==> config.mk <==
export PLATFORM = ihp-sg13g2
export DESIGN_NAME = pipe_stage_reg
export DESIGN_NICKNAME = d
export VERILOG_FILES = /design/src/rtl/cpu_pipe_pkg.sv /design/src/rtl/pipe_slot.sv /design/src/rtl/pipe_stage_reg.sv
export SDC_FILE = /design/constraint.sdc
export NUM_CORES = 1
export LEC_CHECK = 0
export BUFFER_PORTS_ARGS = -buffer_cell sg13g2_buf_2
export CORE_ASPECT_RATIO = 1.4
export CORE_MARGIN = 18
export CORE_UTILIZATION = 45
export DETAILED_ROUTE_END_ITERATION = 10
export PLACE_DENSITY = 0.72
export SYNTH_ARGS = -nofsm -noshare
export SYNTH_HDL_FRONTEND = slang
export SYNTH_SLANG_ARGS = --single-unit
==> constraint.sdc <==
create_clock -name clk -period 6.53 [get_ports clk]
set_clock_uncertainty 0.2 [all_clocks]
set_input_delay 0.9795 -clock clk [delete_from_list [all_inputs] [get_ports clk]]
set_output_delay 0.9795 -clock clk [all_outputs]
set_load 0.01 [all_outputs]
==> src/rtl/cpu_pipe_pkg.sv <==
// cpu_pipe_pkg
//   Shared field layout for the pipelined CPU's inter-stage registers.
//   - Field widths used across all stages.
//   - Bundle widths and bit offsets for the ID/EX, EX/MEM and MEM/WB
//     control and data bundles.
//   The stage register itself treats the bundles as opaque. These constants
//   are for the stages that pack the bundles and unpack them again.
package cpu_pipe_pkg;

    // Basic field widths
    localparam int ALUOP_W    = 4;
    localparam int REG_ADDR_W = 5;
    localparam int WORD_W     = 32;
    localparam int OPCODE_W   = 6;
    localparam int FUNCT_W    = 6;
    localparam int SHAMT_W    = 5;

    // ID/EX control bundle (LSB first)
    localparam int IDEX_REGDST    = 0;
    localparam int IDEX_ALUOP_LSB = 1;
    localparam int IDEX_ALUSRCB   = IDEX_ALUOP_LSB + ALUOP_W;
    localparam int IDEX_ALUSRCA   = IDEX_ALUSRCB + 1;
    localparam int IDEX_MEMWRITE  = IDEX_ALUSRCA + 1;
    localparam int IDEX_MEMREAD   = IDEX_MEMWRITE + 1;
    localparam int IDEX_REGDATA   = IDEX_MEMREAD + 1;
    localparam int IDEX_REGWRITE  = IDEX_REGDATA + 1;
    localparam int IDEX_CTRL_W    = IDEX_REGWRITE + 1;     // 11

    // ID/EX data bundle (LSB first)
    localparam int IDEX_RD_LSB    = 0;
    localparam int IDEX_RT_LSB    = IDEX_RD_LSB + REG_ADDR_W;
    localparam int IDEX_RS_LSB    = IDEX_RT_LSB + REG_ADDR_W;
    localparam int IDEX_FUNCT_LSB = IDEX_RS_LSB + REG_ADDR_W;
    localparam int IDEX_IMM_LSB   = IDEX_FUNCT_LSB + FUNCT_W;
    localparam int IDEX_SHAMT_LSB = IDEX_IMM_LSB + WORD_W;
    localparam int IDEX_R2_LSB    = IDEX_SHAMT_LSB + SHAMT_W;
    localparam int IDEX_R1_LSB    = IDEX_R2_LSB + WORD_W;
    localparam int IDEX_OP_LSB    = IDEX_R1_LSB + WORD_W;
    localparam int IDEX_DATA_W    = IDEX_OP_LSB + OPCODE_W; // 128

    // EX/MEM control bundle
    localparam int EXMEM_MEMWRITE = 0;
    localparam int EXMEM_MEMREAD  = 1;
    localparam int EXMEM_REGDATA  = 2;
    localparam int EXMEM_REGWRITE = 3;
    localparam int EXMEM_CTRL_W   = 4;

    // EX/MEM data bundle: dest reg, store data, ALU result
    localparam int EXMEM_RD_LSB    = 0;
    localparam int EXMEM_STORE_LSB = EXMEM_RD_LSB + REG_ADDR_W;
    localparam int EXMEM_ALU_LSB   = EXMEM_STORE_LSB + WORD_W;
    localparam int EXMEM_DATA_W    = EXMEM_ALU_LSB + WORD_W; // 69

    // MEM/WB control bundle
    localparam int MEMWB_REGDATA  = 0;
    localparam int MEMWB_REGWRITE = 1;
    localparam int MEMWB_CTRL_W   = 2;

    // MEM/WB data bundle: dest reg, ALU result, load data
    localparam int MEMWB_RD_LSB  = 0;
    localparam int MEMWB_ALU_LSB = MEMWB_RD_LSB + REG_ADDR_W;
    localparam int MEMWB_MEM_LSB = MEMWB_ALU_LSB + WORD_W;
    localparam int MEMWB_DATA_W  = MEMWB_MEM_LSB + WORD_W;   // 69

    // Typed view of the ID/EX control bundle. Member order matches the
    // offsets above, so reg_dst lands on bit 0.
    typedef struct packed {
        logic               reg_write;
        logic               reg_data;
        logic               mem_read;
        logic               mem_write;
        logic               alu_src_a;
        logic               alu_src_b;
        logic [ALUOP_W-1:0] alu_op;
        logic               reg_dst;
    } idex_ctrl_t;

endpackage

==> src/rtl/pipe_slot.sv <==
// pipe_slot
//   One pipeline entry: a valid bit, a control bundle and a data bundle.
//   clear has priority over load. A cleared slot holds a bubble: valid=0
//   and ctrl=0. Its data keeps its last value because downstream never
//   looks at data without control.
// Ports
//   clk, rst         clock, async active-high reset (zeroes everything)
//   load             capture load_ctrl/load_data and set valid
//   clear            drop the entry (valid=0, ctrl=0, data held)
//   load_ctrl/data   values to capture
//   valid/ctrl/data  current slot contents
module pipe_slot
    import cpu_pipe_pkg::*;
#(
    parameter int CTRL_W = IDEX_CTRL_W,
    parameter int DATA_W = IDEX_DATA_W
) (
    input  logic              clk,
    input  logic              rst,
    input  logic              load,
    input  logic              clear,
    input  logic [CTRL_W-1:0] load_ctrl,
    input  logic [DATA_W-1:0] load_data,
    output logic              valid,
    output logic [CTRL_W-1:0] ctrl,
    output logic [DATA_W-1:0] data
);

    always_ff @(posedge clk or posedge rst) begin
        if (rst) begin
            valid <= 1'b0;
            ctrl  <= '0;
            data  <= '0;
        end else if (clear) begin
            valid <= 1'b0;
            ctrl  <= '0;
        end else if (load) begin
            valid <= 1'b1;
            ctrl  <= load_ctrl;
            data  <= load_data;
        end
    end

endmodule

==> src/rtl/pipe_stage_reg.sv <==
// pipe_stage_reg
//   Generic valid/ready register between two pipeline stages.
//   - SKID=1: a main slot plus a skid slot, with in_ready taken from a
//     flop so back-pressure does not ripple combinationally upstream.
//   - SKID=0: a single slot, with in_ready = out_ready || !out_valid.
//   flush kills every held entry and the incoming beat. out_ctrl is zero
//   whenever out_valid is low. stall_cnt counts cycles with out_valid=1
//   and out_ready=0, and saturates at all-ones.
// Ports
//   clk, rst              clock, async active-high reset
//   in_valid/in_ready     upstream handshake
//   in_ctrl/in_data       upstream bundles
//   out_valid/out_ready   downstream handshake
//   out_ctrl/out_data     downstream bundles
//   flush                 synchronous kill of all entries
//   stall_cnt             saturating stall-cycle counter
module pipe_stage_reg
    import cpu_pipe_pkg::*;
#(
    parameter int CTRL_W = IDEX_CTRL_W,
    parameter int DATA_W = IDEX_DATA_W,
    parameter int SKID   = 1,
    parameter int CNT_W  = 16
) (
    input  logic              clk,
    input  logic              rst,
    input  logic              in_valid,
    output logic              in_ready,
    input  logic [CTRL_W-1:0] in_ctrl,
    input  logic [DATA_W-1:0] in_data,
    output logic              out_valid,
    input  logic              out_ready,
    output logic [CTRL_W-1:0] out_ctrl,
    output logic [DATA_W-1:0] out_data,
    input  logic              flush,
    output logic [CNT_W-1:0]  stall_cnt
);

    logic              in_xfer;
    logic              out_xfer;

    // Main (output) slot controls. The mode branch below drives them.
    logic              main_load;
    logic              main_clear;
    logic [CTRL_W-1:0] main_ctrl_d;
    logic [DATA_W-1:0] main_data_d;

    logic              main_valid;
    logic [CTRL_W-1:0] main_ctrl;
    logic [DATA_W-1:0] main_data;

    assign in_xfer  = in_valid && in_ready;
    assign out_xfer = main_valid && out_ready;

    pipe_slot #(
        .CTRL_W (CTRL_W),
        .DATA_W (DATA_W)
    ) u_main (
        .clk       (clk),
        .rst       (rst),
        .load      (main_load),
        .clear     (main_clear),
        .load_ctrl (main_ctrl_d),
        .load_data (main_data_d),
        .valid     (main_valid),
        .ctrl      (main_ctrl),
        .data      (main_data)
    );

    assign out_valid = main_valid;
    assign out_ctrl  = main_ctrl;
    assign out_data  = main_data;

    generate
        if (SKID != 0) begin : g_skid
            logic              skid_load;
            logic              skid_clear;
            logic              skid_valid;
            logic [CTRL_W-1:0] skid_ctrl;
            logic [DATA_W-1:0] skid_data;
            logic              ready_q;

            pipe_slot #(
                .CTRL_W (CTRL_W),
                .DATA_W (DATA_W)
            ) u_skid (
                .clk       (clk),
                .rst       (rst),
                .load      (skid_load),
                .clear     (skid_clear),
                .load_ctrl (in_ctrl),
                .load_data (in_data),
                .valid     (skid_valid),
                .ctrl      (skid_ctrl),
                .data      (skid_data)
            );

            // While skid is occupied, in_ready is low, so no input transfer
            // can happen. The only move left is to promote skid into main
            // once main drains. With skid empty, a beat that arrives while
            // main is stuck parks in skid, and every other beat goes
            // straight to main. This includes the case where main drains
            // in the same cycle, so no bubble is inserted.
            always_comb begin
                main_load   = 1'b0;
                main_clear  = 1'b0;
                main_ctrl_d = in_ctrl;
                main_data_d = in_data;
                skid_load   = 1'b0;
                skid_clear  = 1'b0;
                if (flush) begin
                    main_clear = 1'b1;
                    skid_clear = 1'b1;
                end else if (skid_valid) begin
                    if (out_xfer) begin
                        main_load   = 1'b1;
                        main_ctrl_d = skid_ctrl;
                        main_data_d = skid_data;
                        skid_clear  = 1'b1;
                    end
                end else if (in_xfer) begin
                    if (main_valid && !out_ready) begin
                        skid_load = 1'b1;
                    end else begin
                        main_load = 1'b1;
                    end
                end else if (out_xfer) begin
                    main_clear = 1'b1;
                end
            end

            // in_ready registers the next-state emptiness of skid. It comes
            // out of reset high, so a beat can be taken on the first edge
            // after release.
            always_ff @(posedge clk or posedge rst) begin
                if (rst) begin
                    ready_q <= 1'b1;
                end else begin
                    ready_q <= !(skid_load || (skid_valid && !skid_clear));
                end
            end

            assign in_ready = ready_q;
        end else begin : g_single
            assign in_ready    = out_ready || !main_valid;
            assign main_ctrl_d = in_ctrl;
            assign main_data_d = in_data;
            assign main_load   = in_xfer && !flush;
            assign main_clear  = flush || (out_xfer && !in_xfer);
        end
    endgenerate

    // Stall counter: counts cycles where downstream refuses a valid beat.
    // It stops at all-ones instead of wrapping, and only rst clears it.
    always_ff @(posedge clk or posedge rst) begin
        if (rst) begin
            stall_cnt <= '0;
        end else if (main_valid && !out_ready && (stall_cnt != {CNT_W{1'b1}})) begin
            stall_cnt <= stall_cnt + {{(CNT_W-1){1'b0}}, 1'b1};
        end
    end

endmodule

---- Word level (Yosys, flattened, before mapping) ----
Cells that the tools add are included.
storage, ports and cells
  input port bits ......................... 144
  word-level logic and storage cells ...... 53
  flip-flop bits (word level) ............. 297
  output and inout bits ................... 157
cells by class
  mux-type cells .......................... 28
  bitwise gates (word level) .............. 2
  add/sub/neg operators ................... 1
  equal/unequal tests ..................... 1
  reductions and logical operators ........ 13
operators by type and width
  cell                                           count
  two-way mux 128 bit                            3
  two-way mux 11 bit                             7
  two-way mux 1 bit                              18
  adder 16 x 1 -> 16 bit, second input constant  1
  != test 16 bit, second input constant          1
  logical AND 1 bit                              5
  AND reduction 2 bit                            2
  nonzero test 2 bit                             2
  logical NOT 1 bit                              3
  NOT 1 bit                                      2
  logical OR 1 bit                               1

---- Logic depth before layout (Yosys ltp) ----
Gate-level depths: netlist of run 1.
  depth after elaboration ................. 8
  depth in mapped cells ................... 9
  depth with buffers taken out ............ 4

---- Hierarchy ----
A second synthesis of run 1 with hierarchy kept.
second synthesis, totals
  cells, all modules ...................... 900
  area total of the unflattened synthesis .. 24262.2 um^2
by module, submodules not included
  module          sequential area each (um^2)  cells an instance  times used  area an instance (um^2)
  pipe_slot       6858.4                       322                2           9844.9
  pipe_stage_reg  832.8                        256                1           4572.3

---- Least setup slack after synthesis of run 1 ----
Ideal clock, no wire load.
  path type ............................... input to register
  start ................................... in out_ready
  end ..................................... reg g_skid.u_skid.data[0]
  library setup time ...................... 128 ps
  path buffers ............................ 4
  slack ................................... 4514 ps
  data arrival time ....................... 1688 ps
  data required time ...................... 6202 ps
  cell stages on the path ................. 7
  cells stage by stage .................... nand2b_1 > buf_2 > or4_1 > buf_4 > buf_4 > buf_2 > o21ai_1
between the ends
  cells in the longest elaborated chain, start to end .. 7
  elaborated cells between the ends (all ways) .. 12
  those cells by class .................... mux (7); bitwise (1); reduce/logical (4)
ends and longest elaborated chain
  element                                 RTL line               RTL
  start: declaration                      pipe_stage_reg.sv:32   input logic out_ready,
  logical NOT 1 bit                       pipe_stage_reg.sv:122  if (main_valid && !out_ready) begin
  logical AND 1 bit                       pipe_stage_reg.sv:122
  two-way mux 1 bit                       pipe_stage_reg.sv:122
  two-way mux 1 bit                       pipe_stage_reg.sv:121  end else if (in_xfer) begin
  two-way mux 1 bit                       pipe_stage_reg.sv:114  end else if (skid_valid) begin
  two-way mux 1 bit                       pipe_stage_reg.sv:111  if (flush) begin
  AND reduction 2 bit (no source line) *  --
  end signal: assignment                  pipe_slot.sv:40        data <= load_data;
  end: declaration                        pipe_slot.sv:26        output logic [DATA_W-1:0] data
Every way passes the cells marked *; elsewhere a longest branch is shown, timed or not.
A chain may end at the register's enable or synchronous reset.

---- Worst setup path after layout of run 1 ----
  start ................................... in in_valid
  end ..................................... reg u_main.data[40]
between the ends
  cells in the longest elaborated chain, start to end .. 6
  elaborated cells between the ends (all ways) .. 9
  those cells by class .................... mux (6); bitwise (1); reduce/logical (2)
ends and longest elaborated chain
  element                                 RTL line               RTL
  start: declaration                      pipe_stage_reg.sv:27   input logic in_valid,
  logical AND 1 bit *                     pipe_stage_reg.sv:52   assign in_xfer = in_valid && in_ready;
  two-way mux 1 bit                       pipe_stage_reg.sv:121
  two-way mux 1 bit                       pipe_stage_reg.sv:114
  two-way mux 1 bit                       pipe_stage_reg.sv:111
  NOT 1 bit (no source line)              --
  AND reduction 2 bit (no source line) *  --
  end signal: assignment                  pipe_slot.sv:40
  end: declaration                        pipe_slot.sv:26
Marked as above.

==> results of run 1 <==
## cells in the final DEF (no fill, tap or decap), types with 6 or more instances in the layout
master and instances:
a21oi_1 18, a221oi_1 128, buf_1 161, buf_16 41, buf_2 300, buf_8 9
dfrbpq_1 297, inv_1 276, mux2_1 11, nand2_1 146, nand2b_1 10, nand3_1 8
nand3b_1 6, nand4_1 8, nor2_1 136, nor3_1 12, o21ai_1 149
## stage by stage
| stage | worst slack (ns) | instance area (um^2) | util |
|---|---|---|---|
| 4_1_cts | 3.678 | 28460 | 0.5522 |
| 3_5_place_dp | 3.340 | 26380 | 0.5119 |
| 2_1_floorplan | 0.1333 | 23330 | - |
| 6_report | 3.631 | 28460 | 0.5522 |
| 3_3_place_gp | 3.411 | 26380 | 0.5119 |
| 5_1_grt | 3.501 | 28460 | 0.5522 |
## state kept, by name (all words and copies together), names as in the netlist
name	count
g_skid.u_skid.ctrl	11
u_main.valid	1
stall_cnt	16
g_skid.u_skid.valid	1
u_main.data	128
g_skid.u_skid.data	128
in_ready	1
u_main.ctrl	11
## layout make-up
cell class	instances	area share
Clock buffer	50	0.07282
Sequential cell	297	0.5113
Multi-Input combinational cell	661	0.2264
Timing Repair Buffer	461	0.1367
Inverter	275	0.05260
Clock inverter	1	0.0001913
## tightest hold or removal path: cells and delay by family, from the launching register on
kind            cells  cell delay, ns
flops               1            0.17
simple gates        1            0.04
compound gates      1            0.04
## final timing paths
kind	end
setup / recovery	u_main.data[40]
hold / removal	g_skid.u_skid.data[87]
setup reg to reg	u_main.data[40]
hold reg to reg	g_skid.u_skid.data[87]
max in group asynchronous	u_main.data[111]
min in group asynchronous	u_main.data[66]
## cells by family after synthesis
group	synth area share
AOI/OAI and AO/OA	0.1457
buffers and inverters	0.1001
and+or+nand+nor	0.1200
xor gates and xnor gates	0.001867
muxes	0.008556
DFF	0.6238
## report_power, final
| group | switching (uW) | internal (uW) |
|---|---|---|
| registers | 143 | 2940 |
| logic | 282 | 232 |
| clock network | 519 | 1010 |
## metal layers
| layer | part of all wire | wire length (um) | track usage | vias to the layer above |
|---|---|---|---|---|
| Metal1 | - | - | - | 5421 |
| Metal2 | 0.55 | 26930 | 0.2322 | 4841 |
| Metal3 | 0.42 | 20600 | 0.1369 | 202 |
| Metal4 | 0.027 | 1295 | 0.001911 | 0 |
| Metal5 | 0 | 0 | 0 | - |
==> reports/qor_table.md, run 1 <==
| Group | Parameter | Reported |
|---|---|---|
| clock tree | CTS clk-pin slew, worst paths | 0.02 ns |
| setup path | Cells along the critical path | buf_2 -> nand2b_1 -> nor4_2 -> buf_1 -> buf_1 -> buf_1 -> buf_1 -> buf_1 -> buf_1 -> a221oi_1 |
| setup path | Critical Path Start Type | input port |
| logic synthesis | YS warnings | 1 |
| setup path | Slowest cell delay on critical path | 0.31 ns |
| route | Mean number of vias per cell | 5.997 |
| logic synthesis | Post-Syn Nets | 1,464 |
| cells and area | FILL cells | 2,772 |
| sta | Number of max-fanout violations in the final report | 0 |
| clock tree | TritonCTS sink count | 297 |
| sta | Tcrit/Tclk final | 0.4440 |
| floorplan | Vertical extent of the die | 305.4 um |
| setup path | Master of the slowest instance on the critical path | buf_1 |
| setup path | Most numerous cell on the critical path | buf_1 |
| setup path | Worst flop-to-flop path startpoint | u_main.valid |
| setup path | CP Data Required Time | 6.50 ns |
| route | Length of the first detailed-routing pass in iterations | 5 |
| route | # DRC | 0 |
| logic synthesis | Area share of the largest cell type after synthesis | 0.6238 |
| floorplan | Die Footprint | 69,760 um^2 |
| cells and area | Share of layout cells above drive strength 1 | 0.2057 |
| global routing | Vias in the first global route | 10,790 |
| placement | Placed instance count | 1,694 |
| global routing | Antenna violations before repair | 0 |
| sta | Normalized max-slew margin | 0.8682 |
| setup path | Largest fanout on the critical path | 8 |
| clock tree | CTS tree | built |
| setup path | Arr. time, crit path | 2.87 ns |
| sta | Accumulated negative setup slack | 0 ns |
| clock tree | Cts bufs inserted | 47 |
| setup path | Category of the critical setup timing path | in -> reg |
| cells and area | Inserted Diodes | 0 |
| hold path | Path class of the lowest-slack min-delay path | reg -> reg |
| sta | Final hold vios | 0 |
| floorplan | Die extent in x | 228.4 um |
| global routing | Overall track demand over capacity in global routing | 0.09047 |
| global routing | Global-route wire length before repair | 75,020 um |
| sta | Slew at the pin closest to its max-slew limit | 0.3304 ns |
| clock tree | Setup repair bufs after CTS | 0 |
| floorplan | Number of top-level pins | 301 |
| logic synthesis | Flip-flop and latch count after synthesis | 297 |
| route | Average wire per standard cell | 27.98 um |
| route | Post-route ant nets | 0 |
| floorplan | Row cnt | 71 |
| sta | Unrepaired setup endpoints after global routing | no |
| logic synthesis | Area of the mapped netlist | 23,330 um^2 |
| placement | Port-buffer cells | 300 |
| route | Total wire length | 48,830 um |
| logic synthesis | Top flip-flop cell by instance count after synthesis | dfrbpq_1 |
| hold path | Worst min-delay path startpoint | g_skid.u_skid.data[87] |
| hold path | Hold-critical path depth | 2 |
| setup path | Instance count on the critical path | 10 |
| route | Starting DRT DRC Count | 586 |
| logic synthesis | Post-Synthesis Mean Instance Area | 17.67 um^2 |
| logic synthesis | Sequential element share of the synthesized area | 0.6238 |
| clock tree | Hold Buf Count CTS | 0 |
| logic synthesis | Cell type with the highest aggregate area in the netlist | dfrbpq_1 |
| sta | Max Slew Vio Count | 0 |
| clock tree | Clock H-tree levels | 3 |
| cells and area | Multi-input logic area | 6441 um^2 |
| global routing | Pin count of the biggest net entering global routing | 9 |
| logic synthesis | Most frequently used cell type in the post-synthesis netlist | dfrbpq_1 |
| sta | Minimum hold slack | 0.08049 ns |
| sta | Setup violation total in the final timing report | 0 |
| pwr | Worst-case vdd ir drop | 3856 uV |
| setup path | Worst Reg2Reg Path Length in Cells | 9 |
| flow run | Count of max-cap constraint violations | 0 |
| pwr | Pwr Total | 5134 uW |
| cells and area | Sequential cell area in the final layout | 14,550 um^2 |
| logic synthesis | Synth cell count leaders | 297 x dfrbpq_1, 275 x inv_1, 149 x o21ai_1 |
| logic synthesis | Cells taking the most area after synthesis | dfrbpq_1 62%, a221oi_1 8.0%, inv_1 6.4% |
| cells and area | Post-Layout Cell Count | 1,745 |
| floorplan | Inserted tap cell count | 0 |
| clock tree | Insertion delay of the later-clocked pin in the worst-skew pair | 0.31 ns |
| setup path | Reg2reg setup slack | 4.11 ns |
| placement | GP Congestion | 0.5474 |
| setup path | Worst setup EP type | register |
| pwr | Power density over the cells | 180.4 nW/um^2 |
| cells and area | Area Growth Syn to Fin | 21.99% |
| logic synthesis | Post-synthesis cell count | 1,320 |
| clock tree | Root buffer cell | buf_8 |
| pwr | Total leakage power | 1.629 uW |
| floorplan | Starting utilization of the core area | 0.4527 |
| setup path | Cell family contributing the most delay on the critical path | buffers and inverters |
| cells and area | Final #Nets | 1,887 |
| sta | Minimum clock period after layout | 2.899 ns |
| global routing | Total congestion overflow after global routing | 0 |
| logic synthesis | Cell variety after synth | 31 |
| setup path | Worst path buffer plus inverter count | 7 |
| sta | Upper clock frequency limit | 344.9 MHz |
| setup path | Worst setup path startpoint | in_valid |
| placement | Half-perimeter wire length after detailed placement | 39,170 um |
| route | Vias post-DR | 10,460 |
| clock tree | Maximum clock insertion buffer count | 3 |
| clock tree | # resized after CTS | 0 |
| floorplan | Placeable core region | 51,530 um^2 |
| run status | Status | finished, final reports clean |
Note: power is estimated with default switching activity, not from simulation.
==> run 2: changes to the inputs <==
- ABC_AREA: not set -> 1
- PLACE_DENSITY: 0.72 -> 0.69
- clock period: 6.53 -> 3 ns (I/O delays scaled with it)
==> reports/qor_table.md, run 2 <==
| Group | Parameter | Reported |
|---|---|---|
| logic synthesis | Top flip-flop cell by instance count after synthesis | dfrbpq_1 |
| cells and area | Leading cell type in the layout, fill and taps excluded | buf_2 |
| route | Vias post-DR | 10,090 |
| global routing | Pin count of the biggest net entering global routing | 9 |
| logic synthesis | Post-synthesis cell count | 1,254 |
| sta | Final hold vios | 0 |
| logic synthesis | Share of the synthesized netlist area taken by xor and xnor gates | 0.004960 |
| clock tree | Cts bufs inserted | 47 |
| logic synthesis | Post-Synthesis Mean Instance Area | 18.67 um^2 |
| logic synthesis | Post-Syn Nets | 1,398 |
| run status | Status | finished, final reports clean |
| floorplan | Placeable core region | 51,660 um^2 |
| setup path | Category of the critical setup timing path | reg -> reg |
| logic synthesis | YS warnings | 1 |
| placement | Half-perimeter wire length after detailed placement | 39,300 um |
| floorplan | Inserted tap cell count | 0 |
| cells and area | Final #Nets | 1,831 |
| sta | Tcrit/Tclk final | 0.8478 |
| cells and area | FILL cells | 2,746 |
| route | Starting DRT DRC Count | 627 |
| logic synthesis | Area of the mapped netlist | 23,410 um^2 |
| flow run | Count of max-cap constraint violations | 0 |
| setup path | CP Data Required Time | 2.99 ns |
| cells and area | Area Growth Syn to Fin | 23.04% |
| cells and area | Largest registers | g_skid.u_skid.data (128), u_main.data (128), stall_cnt (16) |
| global routing | Vias in the first global route | 10,790 |
| floorplan | Row cnt | 71 |
| clock tree | CTS clk-pin slew, worst paths | 0.03 ns |
| clock tree | Setup repair bufs after CTS | 0 |
| logic synthesis | Mux share of post-synthesis cell area | 0.07208 |
| route | Mean number of vias per cell | 5.975 |
| clock tree | Maximum clock insertion buffer count | 3 |
| clock tree | CTS tree | built |
| cells and area | Utilization after layout | 0.5576 |
| pwr | Total leakage power | 1.626 uW |
| setup path | Arr. time, crit path | 2.53 ns |
| logic synthesis | Flip-flop and latch count after synthesis | 297 |
| clock tree | Insertion delay of the later-clocked pin in the worst-skew pair | 0.31 ns |
| clock tree | Clock H-tree levels | 3 |
| pwr | Pwr Total | 11,850 uW |
| logic synthesis | Cells taking the most area after synthesis | dfrbpq_1 62%, nor3_1 8.4%, mux2_1 7.2% |
| logic synthesis | Cell variety after synth | 20 |
| global routing | Total congestion overflow after global routing | 0 |
| cells and area | Commonest cells after routing, fill and taps aside | 309 x buf_2, 297 x dfrbpq_1, 222 x nor2_1 |
| floorplan | Number of top-level pins | 301 |
| sta | Setup violation total in the final timing report | 0 |
| logic synthesis | Simple-Gate Fraction of Synth Area | 0.1892 |
| sta | Unrepaired setup endpoints after global routing | no |
| clock tree | Hold Buf Count CTS | 0 |
| setup path | Critical Path Start Type | register |
| route | Length of the first detailed-routing pass in iterations | 4 |
| logic synthesis | Area share of the largest cell type after synthesis | 0.6215 |
| sta | Accumulated negative setup slack | 0 ns |
| floorplan | Vertical extent of the die | 305.9 um |
| floorplan | Die Footprint | 69,970 um^2 |
| logic synthesis | Dominant combinational cell family by area after synthesis | simple AND/OR/NAND/NOR gates |
| sta | Max Slew Vio Count | 0 |
| cells and area | Inserted Diodes | 0 |
| route | Average wire per standard cell | 29.17 um |
| cells and area | Post-Layout Cell Count | 1,689 |
| placement | Port-buffer cells | 300 |
| route | # DRC | 0 |
| logic synthesis | Synth cell count leaders | 297 x dfrbpq_1, 222 x nor2_1, 217 x nor3_1 |
| hold path | Path class of the lowest-slack min-delay path | reg -> reg |
| logic synthesis | Most frequently used cell type in the post-synthesis netlist | dfrbpq_1 |
| clock tree | Root buffer cell | buf_8 |
| route | Metal4 routed wirelength | 1213 um |
| route | Length of routed Metal3 wiring | 21,980 um |
| setup path | Largest fanout on the critical path | 8 |
| sta | Minimum clock period after layout | 2.543 ns |
| route | Total wire length | 49,270 um |
| pwr | Worst-case vdd ir drop | 6986 uV |
| logic synthesis | Cell type with the highest aggregate area in the netlist | dfrbpq_1 |
| route | Post-route ant nets | 0 |
| floorplan | Die extent in x | 228.8 um |
| sta | Upper clock frequency limit | 393.2 MHz |
| pwr | Power density over the cells | 411.3 nW/um^2 |
| global routing | Antenna violations before repair | 0 |
| global routing | Overall track demand over capacity in global routing | 0.09197 |
| sta | Normalized max-slew margin | 0.8676 |
| global routing | Global-route wire length before repair | 75,790 um |
| sta | Number of max-fanout violations in the final report | 0 |
| sta | Slew at the pin closest to its max-slew limit | 0.3320 ns |
| clock tree | TritonCTS sink count | 297 |
| clock tree | # resized after CTS | 0 |
| cells and area | Share of layout cells above drive strength 1 | 0.2285 |
| placement | Placed instance count | 1,638 |
| floorplan | Starting utilization of the core area | 0.4532 |
| logic synthesis | Compound-cell area share of the yosys netlist | 0.05604 |
| logic synthesis | Sequential element share of the synthesized area | 0.6215 |
| placement | GP Congestion | 0.5655 |
| setup path | Worst setup EP type | register |
| route | Metal2 layer wirelength in the final routing | 26,070 um |
[run 2: cell count changes after synthesis, moves of 33 or more]
cell      before  now
o21ai_1      149   28
nor3_1        12  217
nor2_1       136  222
inv_1        275  116
mux2_1        11   93
a21oi_1       18   51
a221oi_1     128   41
buf_1         20   83
buf_2         53    0
nand2_1      146   32
[run 2: critical path: stages, from the launching register on]
cell and delay, ns:
dfrbpq_1 0.24, nand2_2 0.10, nor3_2 0.16, nand4_1 0.23, nor3_2 0.17, nand3_1 0.22, nor3_2 0.20, nand3_1 0.34
nand2_2 0.19, buf_1 0.25, nand2_2 0.09, nand2_2 0.04
[run 2: area by class of cell]
type / instances / area, um^2 / share of cell area
repair buffers: 472 / 3993 / 0.1387
clock inverters: 1 / 5.443 / 0.0001890
inverters: 116 / 636.9 / 0.02211
flip-flops and latches: 297 / 14550 / 0.5052
clock buffers: 50 / 2072 / 0.07194
multi-input cells: 753 / 7544 / 0.2619
[run 2: routing by layer]
layer,vias up,track usage
Metal1,5323,-
Metal2,4600,0.2275
Metal3,167,0.1457
Metal4,2,0.002393
Metal5,-,0
[run 2: logic make-up after synthesis]
family                    count (synthesis)
AOI/OAI and AO/OA                       120
DFF                                     297
muxes                                    93
and+or+nand+nor                         532
buffers and inverters                   204
xor gates and xnor gates                  8
[run 2: final timing paths]
kind	to	slack (ns)	depth (start not counted)	start
setup / recovery	stall_cnt[5]	0.46	11	stall_cnt[0]
hold / removal	g_skid.u_skid.ctrl[2]	0.08	2	g_skid.u_skid.ctrl[2]
setup reg to reg	stall_cnt[5]	0.46	11	stall_cnt[0]
hold reg to reg	g_skid.u_skid.ctrl[2]	0.08	2	g_skid.u_skid.ctrl[2]
max in group asynchronous	u_main.data[94]	1.60	6	rst
min in group asynchronous	u_main.data[114]	0.34	3	rst
[run 2: stage by stage]
stage | instance area, um^2 | hold slack (ns) | setup slack [ns]
3_5_place_dp | 26720 | 0.07873 | 0.4772
6_report | 28800 | 0.08462 | 0.4566
5_1_grt | 28800 | 0.07959 | 0.1235
4_1_cts | 28800 | 0.08749 | 0.4654
3_3_place_gp | 26720 | 0.07607 | 0.6037
2_1_floorplan | 23410 | 0.06568 | 0.8460
[run 2: where the power goes]
group / internal, uW / switching, uW / total, uW
clock: 2200 / 1140 / 3340
sequential: 6710 / 352 / 7060
combinational: 729 / 714 / 1440
total: 9640 / 2200 / 11800
==> run 3: changes to the inputs <==
- ABC_AREA: 1 -> 0
- clock period: 3 -> 2.54 ns (I/O delays scaled with it)
==> reports/qor_table.md, run 3 (synthesis results as in run 1) <==
| Group | Parameter | Reported |
|---|---|---|
| run status | Status | finished, final reports clean |
| clock tree | Maximum clock insertion buffer count | 3 |
| pwr | Power density over the cells | 461.0 nW/um^2 |
| global routing | Overall track demand over capacity in global routing | 0.09177 |
| clock tree | Insertion delay of the later-clocked pin in the worst-skew pair | 0.31 ns |
| setup path | Cell family contributing the most delay on the critical path | simple AND/OR/NAND/NOR gates |
| global routing | Global-route wire length before repair | 76,070 um |
| setup path | Master of the slowest instance on the critical path | nand2b_1 |
| cells and area | Commonest cells after routing, fill and taps aside | 306 x buf_2, 297 x dfrbpq_1, 275 x inv_1 |
| floorplan | Die extent in x | 228.4 um |
| cells and area | Sequential cell area in the final layout | 14,550 um^2 |
| cells and area | Multi-input logic area | 6441 um^2 |
| sta | Final hold vios | 0 |
| sta | Number of max-fanout violations in the final report | 0 |
| sta | Normalized max-slew margin | 0.8278 |
| pwr | Worst-case vdd ir drop | 8719 uV |
| clock tree | Setup repair bufs after CTS | 0 |
| setup path | Critical Path Start Type | register |
| sta | Minimum clock period after layout | 1.925 ns |
| route | Length of the first detailed-routing pass in iterations | 7 |
| route | Mean number of vias per cell | 5.965 |
| global routing | Antenna violations before repair | 0 |
| route | Vias post-DR | 10,540 |
| route | Starting DRT DRC Count | 605 |
| route | Metal4 routed wirelength | 1206 um |
| floorplan | Starting utilization of the core area | 0.4527 |
| floorplan | Number of top-level pins | 301 |
| clock tree | Cts bufs inserted | 47 |
| cells and area | Leading cell type in the layout, fill and taps excluded | buf_2 |
| setup path | Worst path buffer plus inverter count | 4 |
| global routing | Pin count of the biggest net entering global routing | 9 |
| placement | GP Congestion | 0.5390 |
| sta | Slew at the pin closest to its max-slew limit | 0.4317 ns |
| cells and area | Inserted Diodes | 0 |
| clock tree | Root buffer cell | buf_8 |
| setup path | Cells along the critical path | buf_1 -> nand3_1 -> nand2b_1 -> buf_8 -> buf_2 -> buf_1 -> nor2_1 -> a221oi_1 |
| hold path | Path class of the lowest-slack min-delay path | in -> reg |
| route | # DRC | 0 |
| cells and area | Share of layout cells above drive strength 1 | 0.2084 |
| setup path | Category of the critical setup timing path | reg -> reg |
| cells and area | Final #Nets | 1,908 |
| setup path | Largest fanout on the critical path | 8 |
| floorplan | Die Footprint | 69,760 um^2 |
| pwr | Total leakage power | 1.622 uW |
| sta | Upper clock frequency limit | 519.4 MHz |
| route | Total wire length | 49,360 um |
| clock tree | TritonCTS sink count | 297 |
| setup path | Most numerous cell on the critical path | buf_1 |
| global routing | Vias in the first global route | 11,010 |
| clock tree | Clock H-tree levels | 3 |
| route | Post-route ant nets | 0 |
| cells and area | Largest registers | g_skid.u_skid.data (128), u_main.data (128), stall_cnt (16) |
| cells and area | FILL cells | 2,760 |
| cells and area | Area Growth Syn to Fin | 22.85% |
| setup path | Slowest cell delay on critical path | 0.43 ns |
| sta | Tcrit/Tclk final | 0.7581 |
| pwr | Pwr Total | 13,210 uW |
| clock tree | CTS clk-pin slew, worst paths | 0.03 ns |
| clock tree | CTS tree | built |
| setup path | CP Data Required Time | 2.51 ns |
| floorplan | Inserted tap cell count | 0 |
| floorplan | Placeable core region | 51,530 um^2 |
| sta | Unrepaired setup endpoints after global routing | no |
| floorplan | Vertical extent of the die | 305.4 um |
| clock tree | Hold Buf Count CTS | 0 |
| floorplan | Row cnt | 71 |
| route | Length of routed Metal3 wiring | 22,080 um |
| sta | Max Slew Vio Count | 0 |
| setup path | Worst setup EP type | register |
| setup path | Arr. time, crit path | 1.90 ns |
| clock tree | # resized after CTS | 0 |
| flow run | Count of max-cap constraint violations | 0 |
| global routing | Total congestion overflow after global routing | 0 |
| sta | Accumulated negative setup slack | 0 ns |
| placement | Half-perimeter wire length after detailed placement | 38,970 um |
| route | Average wire per standard cell | 27.95 um |
| placement | Port-buffer cells | 300 |
| setup path | Reg2reg setup slack | 0.61 ns |
| sta | Setup violation total in the final timing report | 0 |
| route | Metal2 layer wirelength in the final routing | 26,070 um |
-- run 3: report_power, final --
part           internal [uW]  switching [uW]
combinational            602             725
clock                   2600            1340
sequential              7570             375
total                  10800            2440
-- run 3: final cells by class --
cell class	instances	share of cell area
inverters	275	0.05242
multi-input cells	661	0.2248
repair buffers	482	0.1426
clock buffers	50	0.07231
clock inverters	1	0.0001899
flip-flops and latches	297	0.5077
-- run 3: path summary, 6_finish.rpt --
check / cells after the start / to / startpoint
hold reg to reg: 2 / g_skid.u_skid.data[55] / g_skid.u_skid.data[55]
max in group asynchronous: 5 / g_skid.u_skid.data[0] / rst
setup / recovery: 8 / u_main.data[39] / g_skid.u_skid.valid
setup reg to reg: 8 / u_main.data[39] / g_skid.u_skid.valid
hold / removal: 3 / g_skid.u_skid.ctrl[10] / in_ctrl[10]
min in group asynchronous: 2 / g_skid.u_skid.data[94] / rst
-- run 3: worst min-delay path: stages --
cell and delay [ns]:
buf_2 0.06, nand2_1 0.03, o21ai_1 0.04
-- run 3: layer usage --
metal	vias up	part of all wire	global-route usage
Metal4	0	0.024	0.0009248
Metal3	165	0.45	0.1463
Metal5	-	0	0
Metal2	4895	0.53	0.2273
Metal1	5475	-	-
-- run 3: through the flow --
stage | setup WS, ns | cells | utilization | cell area [um^2] | hold slack (ns)
final | 0.6145 | 1766 | 0.5561 | 28660 | 0.04863
after global routing | 0.4299 | 1766 | 0.5561 | 28660 | 0.008339
after CTS | 0.5691 | 1766 | 0.5561 | 28660 | 0.01587
after detailed placement | 0.4859 | 1715 | 0.5158 | 26580 | 0.07622
after global placement | 0.4670 | 1715 | 0.5158 | 26580 | 0.07105
after floorplan | 0.4550 | 1320 | - | 23330 | 0.06341
